$ cat config.mk
export PLATFORM = asap7
export DESIGN_NAME = conv_window_builder
export DESIGN_NICKNAME = d
export VERILOG_FILES = /design/src/rtl/conv_window_builder.sv
export SDC_FILE = /design/constraint.sdc
export NUM_CORES = 1
export LEC_CHECK = 0
export BUFFER_PORTS_ARGS = -buffer_cell BUFx4_ASAP7_75t_R
export CAP_MARGIN = 20
export CORE_MARGIN = 1.5
export CORE_UTILIZATION = 55
export CORNER = TC
export DETAILED_ROUTE_END_ITERATION = 8
export GPL_TIMING_DRIVEN = 0
export PLACE_DENSITY_LB_ADDON = 0.12
export SYNTH_ARGS = -nofsm -noshare
export SYNTH_HDL_FRONTEND = slang
export SYNTH_SLANG_ARGS = --single-unit
$ cat constraint.sdc
# times in ps, capacitances in fF
create_clock -name clk_i -period 550 [get_ports clk_i]
set_input_delay 137.5 -clock clk_i [delete_from_list [all_inputs] [get_ports clk_i]]
set_output_delay 137.5 -clock clk_i [all_outputs]
set_load 1 [all_outputs]
$ cat src/rtl/conv_window_builder.sv
// Streaming 3x3 window generator: buffers two image rows and emits one packed
// 72-bit neighbourhood per pixel that completes a full 3x3 window.
module conv_window_builder #(
   parameter int IMG_W = 8,
   parameter int IMG_H = 8
) (
   input  logic        clk_i,
   input  logic        rst_i,
   input  logic        start_i,
   input  logic        in_valid_i,
   input  logic [7:0]  in_pix_i,
   output logic        in_ready_o,
   output logic        out_valid_o,
   input  logic        out_ready_i,
   output logic [71:0] window_o,
   output logic        win_last_o
);

   localparam int CW = (IMG_W > 1) ? $clog2(IMG_W) : 1;
   localparam int RW = (IMG_H > 1) ? $clog2(IMG_H) : 1;

   logic [CW-1:0]         col_q, col_d;
   logic [RW-1:0]         row_q, row_d;
   logic [7:0]            line1_q [IMG_W];
   logic [7:0]            line2_q [IMG_W];
   // arr[r][c] packs to byte 3*r+c, so the array is directly the window format
   logic [2:0][2:0][7:0]  arr_q, arr_d;
   logic [71:0]           window_q, window_d;
   logic                  out_valid_q, out_valid_d;
   logic                  win_last_q, win_last_d;
   logic                  in_ready;
   logic                  accept;
   logic                  col_end;
   logic                  row_end;
   logic                  emit;

   always_comb begin
      in_ready = !start_i && (!out_valid_q || out_ready_i);
      accept   = in_valid_i && in_ready;
      col_end  = (col_q == CW'(IMG_W - 1));
      row_end  = (row_q == RW'(IMG_H - 1));
      emit     = accept && (row_q >= RW'(2)) && (col_q >= CW'(2));
   end

   always_comb begin
      col_d       = col_q;
      row_d       = row_q;
      arr_d       = arr_q;
      window_d    = window_q;
      out_valid_d = out_valid_q;
      win_last_d  = win_last_q;
      if (start_i) begin
         col_d       = '0;
         row_d       = '0;
         out_valid_d = 1'b0;
         win_last_d  = 1'b0;
      end else begin
         if (out_valid_q && out_ready_i) begin
            out_valid_d = 1'b0;
         end
         if (accept) begin
            for (int r = 0; r < 3; r++) begin
               arr_d[r][0] = arr_q[r][1];
               arr_d[r][1] = arr_q[r][2];
            end
            arr_d[0][2] = line2_q[col_q];
            arr_d[1][2] = line1_q[col_q];
            arr_d[2][2] = in_pix_i;
            if (col_end) begin
               col_d = '0;
               row_d = row_end ? '0 : row_q + RW'(1);
            end else begin
               col_d = col_q + CW'(1);
            end
         end
         // A fresh window overrides the consume-clear in the same cycle
         if (emit) begin
            window_d    = arr_d;
            out_valid_d = 1'b1;
            win_last_d  = row_end && col_end;
         end
      end
   end

   always_ff @(posedge clk_i or posedge rst_i) begin
      if (rst_i) begin
         col_q       <= '0;
         row_q       <= '0;
         arr_q       <= '0;
         window_q    <= '0;
         out_valid_q <= 1'b0;
         win_last_q  <= 1'b0;
      end else begin
         col_q       <= col_d;
         row_q       <= row_d;
         arr_q       <= arr_d;
         window_q    <= window_d;
         out_valid_q <= out_valid_d;
         win_last_q  <= win_last_d;
      end
   end

   // Line buffers hold no reset; rows 0..1 are rewritten before any window uses them
   always_ff @(posedge clk_i) begin
      if (accept) begin
         line2_q[col_q] <= line1_q[col_q];
         line1_q[col_q] <= in_pix_i;
      end
   end

   assign in_ready_o  = in_ready;
   assign out_valid_o = out_valid_q;
   assign window_o    = window_q;
   assign win_last_o  = win_last_q;

endmodule

After elaboration in Yosys (flattened, before gate mapping)
Memory sizes are Yosys's and may differ from the RTL's.
Cells that the tools add are included.
{"block": "op_classes", "addsub": 2, "n_mul": 0, "n_div": 0, "n_lt_le_gt_ge": 2, "eq_ne": 2, "shifts": 0, "mux": 15, "bitwise": 1, "reduce_logical": 15}
{"op": "72-bit 2-to-1 mux", "count": 1}
{"op": "3-bit 2-to-1 mux", "count": 7}
{"op": "1-bit 2-to-1 mux", "count": 7}
{"op": "3-bit by 1-bit adder with 3-bit output (second input constant)", "count": 2}
{"op": "3-bit equality test (second input constant)", "count": 2}
{"op": "3-bit by 2-bit >= comparator with 1-bit output (second input constant)", "count": 2}
{"op": "1-bit logical AND", "count": 6}
{"op": "2-bit nonzero test", "count": 3}
{"op": "2-bit AND reduction", "count": 2}
{"op": "3-bit nonzero test", "count": 1}
{"op": "1-bit logical NOT", "count": 2}
{"op": "1-bit logical OR", "count": 1}
{"op": "1-bit inverter", "count": 1}
{"block": "word_totals", "ff_bits": 152, "latch_bits": 0, "mem_bits_rw": 128, "mem_bits_ro": 0, "output_inout_bits": 75, "mem_count": 2}
{"memory": "line1_q", "depth": 8, "word_bits": 8, "rd": 1, "rd_clocked_by_memory_dff": 0, "wr": 1, "line": "24", "rtl": "logic [7:0] line1_q [IMG_W];"}
{"memory": "line2_q", "depth": 8, "word_bits": 8, "rd": 1, "rd_clocked_by_memory_dff": 0, "wr": 1, "line": "25", "rtl": "logic [7:0] line2_q [IMG_W];"}

Logic depth before layout (Yosys ltp)
Gate-level depths: netlist (run 1).
{"block": "logic_depth", "ltp_word": 8, "ltp_mapped": 9}

Worst setup path after synthesis (run 1)
Ideal clock, no wire load.
{"block": "synth_timing", "path_kind": "input port to flip-flop", "startpoint": "input port out_ready_i", "endpoint": "memory line1_q[5][5]", "setup_time_ps": 17.9, "arrival_time_ps": 328.8, "t_required_ps": 532.1, "setup_slack_ps": 203.3, "stages": 8, "cell_sequence": "NOR2x1 OR3x1 BUFx6f OR4x1 BUFx3 BUFx6f NAND2x1 OA21x2"}
{"block": "synth_between", "elab_chain_cells": 5}
{"item": "start: declaration", "line": "14", "rtl": "input logic out_ready_i,"}
{"item": "1-bit logical OR", "line": "38", "rtl": "in_ready = !start_i && (!out_valid_q || out_ready_i);"}
{"item": "1-bit logical AND", "line": "38"}
{"item": "1-bit logical AND", "line": "39", "rtl": "accept = in_valid_i && in_ready;"}
{"item": "1-bit 2-to-1 mux", "line": "105", "rtl": "if (accept) begin"}
{"item": "1-bit 2-to-1 mux (not written as such)", "line": "107", "rtl": "line1_q[col_q] <= in_pix_i;"}
{"item": "end: declaration", "line": "24"}
Every way passes these cells.

Worst setup path in the final report (run 1)
{"block": "layout_timing", "startpoint": "register out_valid_q, in the netlist out_valid_o", "endpoint": "output port in_ready_o"}
{"block": "layout_between", "elab_chain_cells": 3}
{"item": "start: declaration", "line": "29", "rtl": "logic out_valid_q, out_valid_d;"}
{"item": "start signal: assignment", "line": "98", "rtl": "out_valid_q <= out_valid_d;"}
{"item": "1-bit logical NOT", "line": "38"}
{"item": "1-bit logical OR", "line": "38"}
{"item": "1-bit logical AND", "line": "38"}
{"item": "end: declaration", "line": "12", "rtl": "output logic in_ready_o,"}
Every way passes these cells.

==> results of run 1 <==
==> cells by family (layout without fill, tap and decap cells) <==
kind of cell,Yosys count,in the layout,share of synthesized area [%]
xor+xnor,1,1,0.0946
other cells,1,135,0.0258
buf+inv,210,347,7.78
compound gates,330,330,20.0
flops,263,263,52.2
simple gates,381,381,19.9
==> critical path, cell delays in order (launching register included) <==
cell                     delay (ps)
DFFASRHQNx1_ASAP7_75t_R          68
NOR2x1_ASAP7_75t_R               24
NOR2x1_ASAP7_75t_R               13
BUFx4_ASAP7_75t_R                26
==> per-stage QoR <==
stage                     hold WS (ps)  worst slack, ps  setup TNS, ps  utilization, %
after global placement            55.4            -73.8          -8373            61.9
after floorplan                   53.5             48.2              0               -
after CTS                         52.6              175              0            64.8
after detailed placement          55.5              155              0            62.2
after global routing              49.1              167              0            64.8
final                             53.5              178              0            64.8
==> registers in the layout, indices dropped and copies added, names as in the netlist <==
signal and flops:
line1_q 64, win_last_o 1, out_valid_o 1, window_o 72, arr_q 55, line2_q 64
row_q 3, col_q 3
==> Yosys cell counts (2+ instances only) <==
cell type and instances:
INVx2_ASAP7_75t_R 3, BUFx2_ASAP7_75t_R 55, OA211x2_ASAP7_75t_R 34, BUFx6f_ASAP7_75t_R 6
INVx1_ASAP7_75t_R 110, AND2x2_ASAP7_75t_R 103, AOI221x1_ASAP7_75t_R 2, AND4x1_ASAP7_75t_R 10
DFFASRHQNx1_ASAP7_75t_R 135, NAND2x1_ASAP7_75t_R 160, OR3x1_ASAP7_75t_R 13, AO21x1_ASAP7_75t_R 135
OR2x2_ASAP7_75t_R 2, AOI21x1_ASAP7_75t_R 31, BUFx4f_ASAP7_75t_R 6, OR4x1_ASAP7_75t_R 9
OAI22x1_ASAP7_75t_R 8, AOI211x1_ASAP7_75t_R 8, AND3x1_ASAP7_75t_R 3, DFFHQNx1_ASAP7_75t_R 128
OAI21x1_ASAP7_75t_R 3, OR4x2_ASAP7_75t_R 2, NOR2x1_ASAP7_75t_R 77, BUFx3_ASAP7_75t_R 30
OA21x2_ASAP7_75t_R 108
==> layer usage <==
metal	track usage [%]	vias to the layer above	routed length (um)
M7	0	-	0
M1	-	4174	-
M4	1.73	109	287
M6	0	0	0
M3	19.4	602	1650
M5	1.94	0	95
M2	24.0	6142	1410
==> worst max path at each step <==
stage	end
after global placement	window_o[16]$_DFFE_PP0P_
after global routing	in_ready_o
after floorplan	arr_q[10]$_DFFE_PP0N_
final	in_ready_o
after CTS	in_ready_o
after detailed placement	line1_q[5][6]$_DFFE_PP_
==> power breakdown <==
part	total (mW)	internal, mW	switching (mW)
registers	0.761	0.679	0.0814
logic	0.386	0.212	0.174
clock network	0.446	0.249	0.197
total	1.59	1.14	0.453
==> final cells by class <==
cell class | count | area, um^2
Tap cell | 128 | 3.73
Timing Repair Buffer | 81 | 8.94
Multi-Input combinational cell | 712 | 67.8
Clock buffer | 53 | 7.51
Buffer | 97 | 8.21
Inverter | 113 | 5.03
Tie cell | 135 | 5.90
Sequential cell | 263 | 88.5
Fill cell | 1596 | 107
Clock inverter | 3 | 0.160
==> run summary, run 1 <==
In this run the critical register-to-register path is launched from out_valid_o$_DFFE_PP0P_. The worst endpoint data arrival time is 234 ps. The number of cells traversed by the worst register-to-register path came out at 7.

The share of post-route cells with drive strength above 1 is 33.5%. The number of global-route vias before repair is just under 10k. Summed over all instances, the cell type with the most area after synthesis is DFFASRHQNx1_ASAP7_75t_R. The total detailed-routing wirelength came out at about 3.4 mm. The total number of nets in the final design came out at between 1k and 1.5k. The total global routing track utilization came out at under 10%. The tightest min-delay check is of the in -> async type. The wire-length estimate of the detail-placed layout is approximately 2.5 mm. By area the synthesized netlist is led by DFFASRHQNx1_ASAP7_75t_R 30%, DFFHQNx1_ASAP7_75t_R 22%, NAND2x1_ASAP7_75t_R 8.3%.

The synthesized area is 170 um^2. The register area share after synthesis came out at about 52%. The minimum clock period is about 370 ps. The worst setup path is launched from a flip-flop. After the first detailed-routing iteration, the DRC count stood at between 300 and 400. The worst setup path is captured at an output port. The data required time of the critical path is between 400 and 500 ps.

The via count normalized by instance count is just under 7. The mean post-synth cell area came out at between 0.1 and 0.15 um^2. The worst-margin pin slew came out at around 86 ps. The floorplan die area is 423 um^2. In this run the register-to-register setup slack is between 200 and 250 ps. The average routed wire per standard cell is 2.17 um.

The critical path starts at out_valid_o$_DFFE_PP0P_. The last weighted congestion value of the routability-driven placer is between 0.5 and 0.6. The TritonCTS clock tree is done.

The clock sink count is 263. For this configuration, the core starts out at a cell density of between 50 and 60%. The detailed-route via count is about 11k.

Of the available clock period, the critical path in the final layout requires between 60% and 70%. The die is around 21 um wide. The die span in y is roughly 21 um. The number of slew-limit violations in the final report is 0. The layout overhead on the synthesized area is 15.5%. The fraction of registers with async set/reset came out at between 50% and 60%. The number of buffer cells added on primary ports came out at around 80. The max-capacitance violation count is 0. Clock skew on the completed layout was measured at a little under 9 ps. The worst-case clock buffer depth came out at 3. Along the worst path, the maximum fanout reaches 3. The count of cells in the finished layout, fillers not included, comes to approximately 1.6k.

After technology mapping, the gate count stands at between 1k and 1.5k. The top cell types in the final layout, fill and taps aside, are 160 x NAND2x1_ASAP7_75t_R, 135 x AO21x1_ASAP7_75t_R, 135 x DFFASRHQNx1_ASAP7_75t_R, 135 x TIEHIx1_ASAP7_75t_R, 128 x DFFHQNx1_ASAP7_75t_R. The post-cts gate resize count came out at 0. For this run, the leading register cell type out of synthesis is DFFASRHQNx1_ASAP7_75t_R. Counting distinct cell types in the post-synthesis netlist gives 30. The number of placed cells counting well taps came out at roughly 1.5k.

The clock slew seen by the registers of the worst setup and hold paths came out at ~17 ps. The register bit count reported by yosys came out at 263. In this run the critical register-to-register path is captured at window_o[14]$_DFFE_PP0P_. The number of hold-slack violations in the final timing report is 0. The count of TritonRoute iterations in the first routing pass came out at 4.

The number of placed I/O pins came out at between 80 and 90. The global-route wire length before repair came out at 5.36 mm. The maximum number of pins on one net before global-route repair came out at 56. The worst relative slew slack came out at between 70% and 80%. The level count of the clock H-tree is 1. The critical path is of the reg -> out type. The number of buffers inserted for hold repair after clock tree synthesis is 0.

The number of antenna diodes in the final layout is 0. After detailed placement, the total cell area comes to around 190 um^2. The number of antenna-violating nets in the routed design is 0. Setup repair after global routing left no endpoint under its margin. The overall power of the completed layout came out at roughly 1.6 mW. In this run the core area contains 64 standard-cell rows. The clock buffer count from CTS came out at 30. The flow ran to the end, and the final reports show no timing, DRC or antenna violations.

The final instance area is 196 um^2. The ratio of total power to cell area is slightly above 8000 nW/um^2. The maximum resistive drop on vdd came out at roughly 2600 uV. The CTS root buffer is BUFx4_ASAP7_75t_R. The residual overflow from global routing came out at 0. Based on the critical path, the design can be clocked at up to 2.69 GHz. The total area inside the core boundary comes to between 300 and 400 um^2. The area share of the largest cell type after synthesis came out at 30.2%. The leakage component of the power came out at 162 nW. Leaving out fill and tap cells, the most frequent cell in the layout is NAND2x1_ASAP7_75t_R.

The buffers inserted during post-CTS setup optimization came out at 0. The remaining routing DRC violations is 0. The synthesis warning total is 1. The clock latency on the worst-skew pair came out at approximately 100 ps. Setup violations remaining at the end of the flow were counted as 0.
Power figures use the tool's default switching activity.
==> inputs of run 2 (changes only) <==
ABC_AREA = 1   (was not set)
clock period = 330 ps   (was 550 ps; I/O delays follow)
==> run 2 against run 1 <==
  * First-iteration DRC count down 32%
  * Clock power grew 76%
  * Routed wire length increased by 4.9%
  * Largest cell class unchanged
==> run summary, run 2 <==
The worst-case clock buffer depth came out at 3. The worst endpoint data arrival time is just under 400 ps. The total global routing track utilization came out at 9.88%. The routed design uses between 1.5 and 2 mm of M3 wire. The level count of the clock H-tree is 2. The register with the most flip-flops in the layout has ~70 of them. After synthesis, the cell types taking the most area are DFFASRHQNx1_ASAP7_75t_R 29%, DFFHQNx1_ASAP7_75t_R 21%, OAI21x1_ASAP7_75t_R 8.1%. The residual overflow from global routing is 0. The total negative slack for setup checks is 0 ps. The total number of nets in the final design is approximately 1.6k. For the pin with the worst max-slew slack, the measured transition is between 100 and 150 ps.

The share of post-route cells with drive strength above 1 is roughly a fifth. The effective utilization at floorplan is ~56%. The count of placed standard cells in the final layout, fillers left out is around 1.7k. The maximum resistive drop on vdd is around 3300 uV. The die span in y is roughly 21 um. The wire length the detailed router placed on M2 came out at 1.42 mm. The delay contributed by the slowest stage of the critical path is approximately 70 ps. The routed design has around 3.6 mm of wire. By instance count, the leading cell after synthesis is INVx1_ASAP7_75t_R. The M4 wirelength from detailed routing came out at slightly above 300 um. The post-placement worst setup slack is -19.4 ps.

The detailed-route via count is between 10k and 15k. Among all stages on the critical path, the largest delay is contributed by DFFASRHQNx1_ASAP7_75t_R. The minimum clock period came out at 324 ps.

The mean post-synth cell area is 0.138 um^2. Leaving out fill and tap cells, the most frequent cells in the layout are 223 x INVx1_ASAP7_75t_R, 135 x DFFASRHQNx1_ASAP7_75t_R, 135 x TIEHIx1_ASAP7_75t_R, 128 x DFFHQNx1_ASAP7_75t_R, 127 x NAND2x1_ASAP7_75t_R. The run finished with clean final reports. The post-synthesis cell count is ~1.3k. Across all setup checks in the final design, the least slack found is approximately 6.5 ps. The highest fanout seen on the critical path came out at 10. The maximum clock frequency is between 3 and 4 GHz. On the final layout, the worst hold slack is ~8.4 ps.

For this run, the number of Yosys warnings is 1. The overall power of the completed layout came out at about 2.4 mW. The predominant post-synthesis flop cell is DFFASRHQNx1_ASAP7_75t_R. The worst setup skew after layout is around 7.3 ps. The combined buffer and inverter count along the critical path came out at 4.

The setup slack of the most critical reg-to-reg path is around 6.5 ps. For the worst-skew pair, the clock arrives at the later sink with an insertion delay of 93 ps. Summing all non-filler instances in the final layout gives an area of 206 um^2.

The synthesized design spends more area on one cell type than any other, namely DFFASRHQNx1_ASAP7_75t_R. The worst setup path category is reg -> reg. In this run the biggest area consumer among cell types represents between 20% and 30% of the synthesized area. For this run, the share of the core covered by cells in the final layout is ~64%.

The count of standard-cell rows is 66. The multi-input gate area in the final layout is 72.2 um^2. The layout overhead on the synthesized area came out at 15.8%. The startpoint identified for the worst register-to-register timing path is col_q[0]$_DFFE_PP0P_. The clock buffer count from CTS came out at 34.

For this block, the initial DRC count from the detailed router was around 220. The core box area came out at approximately 320 um^2. In this run the power density over the cells is about 12000 nW/um^2. The commonest cells after synthesis are 224 x INVx1_ASAP7_75t_R, 135 x DFFASRHQNx1_ASAP7_75t_R, 128 x DFFHQNx1_ASAP7_75t_R. The library cell used most frequently in the layout, excluding fill and tap cells, is INVx1_ASAP7_75t_R. The detail route stage leaves a number of antenna-violating nets equal to 0. The number of hold-slack violations in the final timing report came out at 0.

STA classifies the critical path endpoint as a flip-flop. The last weighted congestion value of the routability-driven placer is 0.561. The maximum number of pins on one net before global-route repair came out at between 50 and 60. At the worst endpoint, the required time is around 400 ps.

The synthesized area came out at ~180 um^2. Broken down by cell family, the worst path's largest delay share belongs to buffers and inverters. The setup-violating endpoint count in the final report is 0. The count of distinct cell types in the synthesized netlist came out at 25. The first global-routing pass estimated about 5.6 mm of wire. The clock slew seen by the registers of the worst setup and hold paths came out at between 15 and 20 ps. CTS placed an instance of BUFx4_ASAP7_75t_R at the clock tree root. The number of slew-limit violations in the final report is 0. The max-capacitance violation count came out at 0.

The reg-to-reg endpoint is window_o[41]$_DFFE_PP0P_. In this run the cell area measured after placement is roughly 200 um^2. The number of hold buffers added after CTS was 0.

The count of TritonRoute iterations in the first routing pass came out at 3. The HPWL after detailed placement is ~2.7 mm. The number of placed I/O pins came out at 88.

The register bit count reported by yosys is 263. The number of buffer cells added on primary ports is 86. The average routed wire per standard cell is approximately 2.1 um. The count of inserted antenna diode cells is 0. The number of placed cells counting well taps came out at between 1.5k and 2k. The critical path goes through BUFx6f -> INVx1 -> BUFx3 -> BUFx3 -> OAI21x1 -> AOI21x1 -> NOR2x2 -> OAI21x1. The worst relative slew slack came out at between 60% and 70%. The number of cells traversed by the worst register-to-register path came out at 8. The die covers 439 um^2.

The highest routed metal layer is M5. The clock sink count is roughly 260. In the routed layout, each cell is associated on average with a via count of 6.76. STA classifies the critical path startpoint as a flip-flop. The combined flip-flop and latch cell area is around 90 um^2. The min-delay analysis places its worst path in the category in -> async. The number of global-route vias before repair is 10.3k.

The fraction of registers with async set/reset came out at a little over 50%. The remaining routing DRC violations came out at 0. TritonCTS built the clock tree. The worst path uses 98.0% of the clock period. The leakage component of the power is 173 nW. The number of filler cells placed in the layout came out at roughly 1.8k. The register area share after synthesis is approximately half. The die extent in x came out at ~21 um. Setup repair after global routing could not meet its margin everywhere.
run 2: changes by cell type after synthesis, sizes merged, moves of 19 or more:
cell | previous run | this run
OA21 | 108 | 16
OAI21 | 3 | 124
AOI22 | 0 | 30
OA211 | 34 | 0
INV | 113 | 227
AO21 | 135 | 107
AOI21 | 31 | 104
NOR2 | 77 | 126
AND2 | 103 | 40
AND3 | 3 | 22
NAND2 | 161 | 134
run 2: power breakdown:
group / switching (mW) / total [mW] / internal [mW]
combinational: 0.346 / 0.540 / 0.194
clock: 0.333 / 0.784 / 0.451
sequential: 0.0726 / 1.11 / 1.04
run 2: logic make-up after synthesis:
logic type | share of synthesized area [%]
AOI/OAI and AO/OA | 23.7
and+or+nand+nor | 16.8
buffers and inverters | 9.61
other | 0.0246
DFF | 49.9
run 2: what timing repair did:
item / in CTS / in global routing
resized for setup: 0 / 6
gates cloned: 0 / 3
endpoints found under the setup margin: 1 / 13
setup buffers: 1 / 0
pin swaps: 1 / 6
run 2: per-layer routing:
layer,vias to the layer above,global-route usage [%]
M1,4399,-
M2,6428,24.2
M3,580,20.5
M4,89,1.74
M5,0,1.60
M6,0,0
M7,-,0
run 2: worst max-delay path by stage:
stage | from | end | cells past startpoint
finish | col_q[0]$_DFFE_PP0P_ | window_o[41]$_DFFE_PP0P_ | 8
detailed placement | out_ready_i | window_o[22]$_DFFE_PP0P_ | 8
global route | col_q[0]$_DFFE_PP0P_ | line2_q[5][2]$_DFFE_PP_ | 9
floorplan | start_i | window_o[16]$_DFFE_PP0P_ | 7
global placement | out_ready_i | window_o[22]$_DFFE_PP0P_ | 8
CTS | col_q[0]$_DFFE_PP0P_ | window_o[43]$_DFFE_PP0P_ | 8
run 2: worst register-to-register path, stage delays in order (launching register included):
cell and delay, ps:
DFFASRHQNx1_ASAP7_75t_R 69, BUFx6f_ASAP7_75t_R 31, INVx1_ASAP7_75t_R 19, BUFx3_ASAP7_75t_R 33, BUFx3_ASAP7_75t_R 41, OAI21x1_ASAP7_75t_R 18, AOI21x1_ASAP7_75t_R 22, NOR2x2_ASAP7_75t_R 39
OAI21x1_ASAP7_75t_R 27
run 2: final cells by class:
| type | count | share of cell area [%] |
|---|---|---|
| Clock buffer | 57 | 3.96 |
| Sequential cell | 263 | 43.0 |
| Multi-Input combinational cell | 714 | 35.1 |
| Inverter | 227 | 4.87 |
| Tie cell | 135 | 2.87 |
| Timing Repair Buffer | 89 | 4.74 |
| Tap cell | 132 | 1.87 |
| Buffer | 83 | 3.50 |
| Clock inverter | 1 | 0.0567 |
==> inputs of run 3 (changes only) <==
BUFFER_PORTS_ARGS = not set   (was -buffer_cell BUFx4_ASAP7_75t_R)
DONT_BUFFER_PORTS = 1   (was not set)
==> run 3 against run 2 <==
  * Via count is 3.1% lower
  * Global-route usage fell by 0.095 points
  * Largest power group unchanged
  * Clock skew rose by 0.64 ps
  * Sequential share of layout area is 1.9 points higher
  * Largest cell class unchanged
  * Utilization fell by 2.7 points
  * Critical path depth grew 1
  * Setup slack worse by 1.8 ps
  * Cell count decreased by 4.6%
  * Critical path type unchanged
  * Hold slack lost 2.8 ps
==> run summary, run 3 (synthesis results as in run 2) <==
The total detailed-routing wirelength came out at between 3 and 4 mm. After layout, the worst setup slack is around 4.7 ps. The ratio of total power to cell area is around 12000 nW/um^2. The combined buffer and inverter count along the critical path is 4. The worst relative slew slack came out at between 50% and 60%. The maximum resistive drop on vdd came out at 4510 uV. The number of filler cells placed in the layout is approximately 1.8k.

The total global routing track utilization came out at 9.78%. The critical path goes through BUFx6f -> INVx1 -> BUFx3 -> BUFx3 -> NOR2x1 -> OAI21x1 -> AOI21x1 -> NOR2x2 -> OAI21x1. On the critical path, the stage with the largest delay is an instance of DFFASRHQNx1_ASAP7_75t_R. The effective utilization at floorplan is between 50% and 60%. Setup repair after global routing could not meet its margin everywhere. The floorplan die area is 439 um^2. The remaining routing DRC violations came out at 0. STA classifies the critical path startpoint as a flip-flop.

The critical path is of the reg -> reg type. The number of slew-limit violations in the final report is 0. Setup violations remaining at the end of the flow were counted as 0. The worst hold slack across all endpoints came out at ~5.5 ps. In the layout the commonest cells are 226 x INVx1_ASAP7_75t_R, 135 x DFFASRHQNx1_ASAP7_75t_R, 135 x TIEHIx1_ASAP7_75t_R, 128 x DFFHQNx1_ASAP7_75t_R, 127 x NAND2x1_ASAP7_75t_R. During placement, the flow inserted port buffers numbering 0. After detailed routing, the M4 layer carries ~330 um of wire. Compared with the post-synthesis result, the final layout area differs by 11.0%.

In this run the worst path has a maximum fanout of 10. The count of TritonRoute iterations in the first routing pass came out at 4. The utilization after layout came out at a little over 60%. The number of hold-slack violations in the final timing report came out at 0. The clock buffer count from CTS is 31. Wire segments on M3 add up to around 1.8 mm in the final route.

The floorplan step set the die height to around 21 um. Across the run, the number of max-cap violations was 0. The HPWL after detailed placement is around 2.6 mm. The total negative slack for setup checks came out at 0 ps. The number of global-route vias before repair came out at a little under 10k. Leaving out fill and tap cells, the most frequent cell in the layout is INVx1_ASAP7_75t_R. The worst-margin pin slew came out at between 100 and 150 ps. Global routing finished with a remaining overflow of 0. The clock slew seen by the registers of the worst setup and hold paths came out at about 16 ps. The worst-case clock buffer depth is 3. TritonCTS built the clock tree.

The worst endpoint data arrival time is a little over 400 ps. The core box area is about 320 um^2. Grouping stages by cell kind, the critical path spends the most delay in buffers and inverters. The minimum clock period is ~330 ps. In the final layout, the share of cells above drive strength 1 is 15.2%.

The die extent in x is around 21 um. The clock latency on the worst-skew pair is between 100 and 150 ps. CTS built an H-tree with a depth of 1. The data required time of the critical path is roughly 410 ps. The detailed-route via count is roughly 11k. In this run the core area contains 66 standard-cell rows. The CTS root buffer is BUFx4_ASAP7_75t_R. In this run the static leakage power is 155 nW. Across the routed clock network, the largest skew measured is a little under 8 ps. The first routing iteration left 201 violations.

The global-route wire length before repair is approximately 5.5 mm. The last weighted congestion value of the routability-driven placer came out at about 0.56. In this run the remaining antenna-violating nets after routing total 0. The flow ran to the end, and the final reports show no timing, DRC or antenna violations.

The maximum number of pins on one net before global-route repair came out at 50. The wire length the detailed router placed on M2 came out at 1.43 mm. The average routed wire per standard cell is about 2.2 um. In the final design database the tool counted roughly 1.5k nets. The count of inserted antenna diode cells came out at 0. The via count normalized by instance count came out at between 6 and 7. The worst hold path class is in -> reg. The delay contributed by the slowest stage of the critical path came out at 65 ps.

The maximum clock frequency came out at approximately 3.1 GHz. The endpoint type of the worst setup path is a flip-flop. The clock sink count is roughly 260. The final cycle utilization of the critical path came out at between 90% and 100%. Total power for the finished layout comes to around 2.4 mW. The register with the most flip-flops in the layout has 72 of them. The post-placement worst setup slack is -11.9 ps. During I/O placement, the number of pins put on the boundary was just under 90.
## run 3: cell types whose count changed in the layout (fill, tap and decap cells not counted), sizes merged
cell,previous run,this run
BUF,229,149
NOR2,129,128
INV,228,231
## run 3: worst paths after layout
path,startpoint,to,slack [ps],cells past startpoint
worst max-delay path,col_q[0]$_DFFE_PP0P_,window_o[40]$_DFFE_PP0P_,5,9
worst min-delay path,in_pix_i[4],line1_q[0][4]$_DFFE_PP_,6,2
worst max register to register,col_q[0]$_DFFE_PP0P_,window_o[40]$_DFFE_PP0P_,5,9
worst min register to register,line1_q[5][1]$_DFFE_PP_,line1_q[5][1]$_DFFE_PP_,53,1
max in group asynchronous,rst_i,window_o[69]$_DFFE_PP0P_,224,3
min in group asynchronous,rst_i,window_o[25]$_DFFE_PP0P_,7,2
## run 3: power by group
| group | switching, mW | leakage (nW) | total (mW) | internal (mW) |
|---|---|---|---|---|
| registers | 0.0727 | 51.0 | 1.11 | 1.04 |
| logic | 0.342 | 93.4 | 0.531 | 0.189 |
| clock network | 0.325 | 10.1 | 0.750 | 0.425 |
## run 3: metal layers
layer | vias up | global-route usage [%] | share of wire, %
M1 | 4242 | - | -
M2 | 6251 | 24.4 | 40
M3 | 550 | 19.8 | 49
M4 | 92 | 1.99 | 9.2
M5 | 0 | 1.63 | 2.4
M6 | 0 | 0 | 0
M7 | - | 0 | 0
## run 3: through the flow
step                area, um^2  std cells
global route               197       1623
CTS                        197       1618
floorplan                  183       1419
finish                     197       1623
detailed placement         188       1553
global placement           187       1551
## run 3: cell type report
type | count | area [um^2] | area share, %
sequential | 263 | 88.5 | 44.9
multi-input combinational | 713 | 72.1 | 36.6
inverter | 227 | 10.0 | 5.08
clock buffer | 51 | 7.55 | 3.83
buffer | 83 | 7.14 | 3.63
tie | 135 | 5.90 | 3.00
tap | 132 | 3.85 | 1.95
timing repair buffer | 15 | 1.84 | 0.932
clock inverter | 4 | 0.204 | 0.104
## run 3: repair_timing
item / CTS / global route
hold endpoints to repair: 109 / 3
hold buffers: 10 / 2
resized for setup: 0 / 4
endpoints found under the setup margin: 0 / 31
setup buffers: 0 / 1
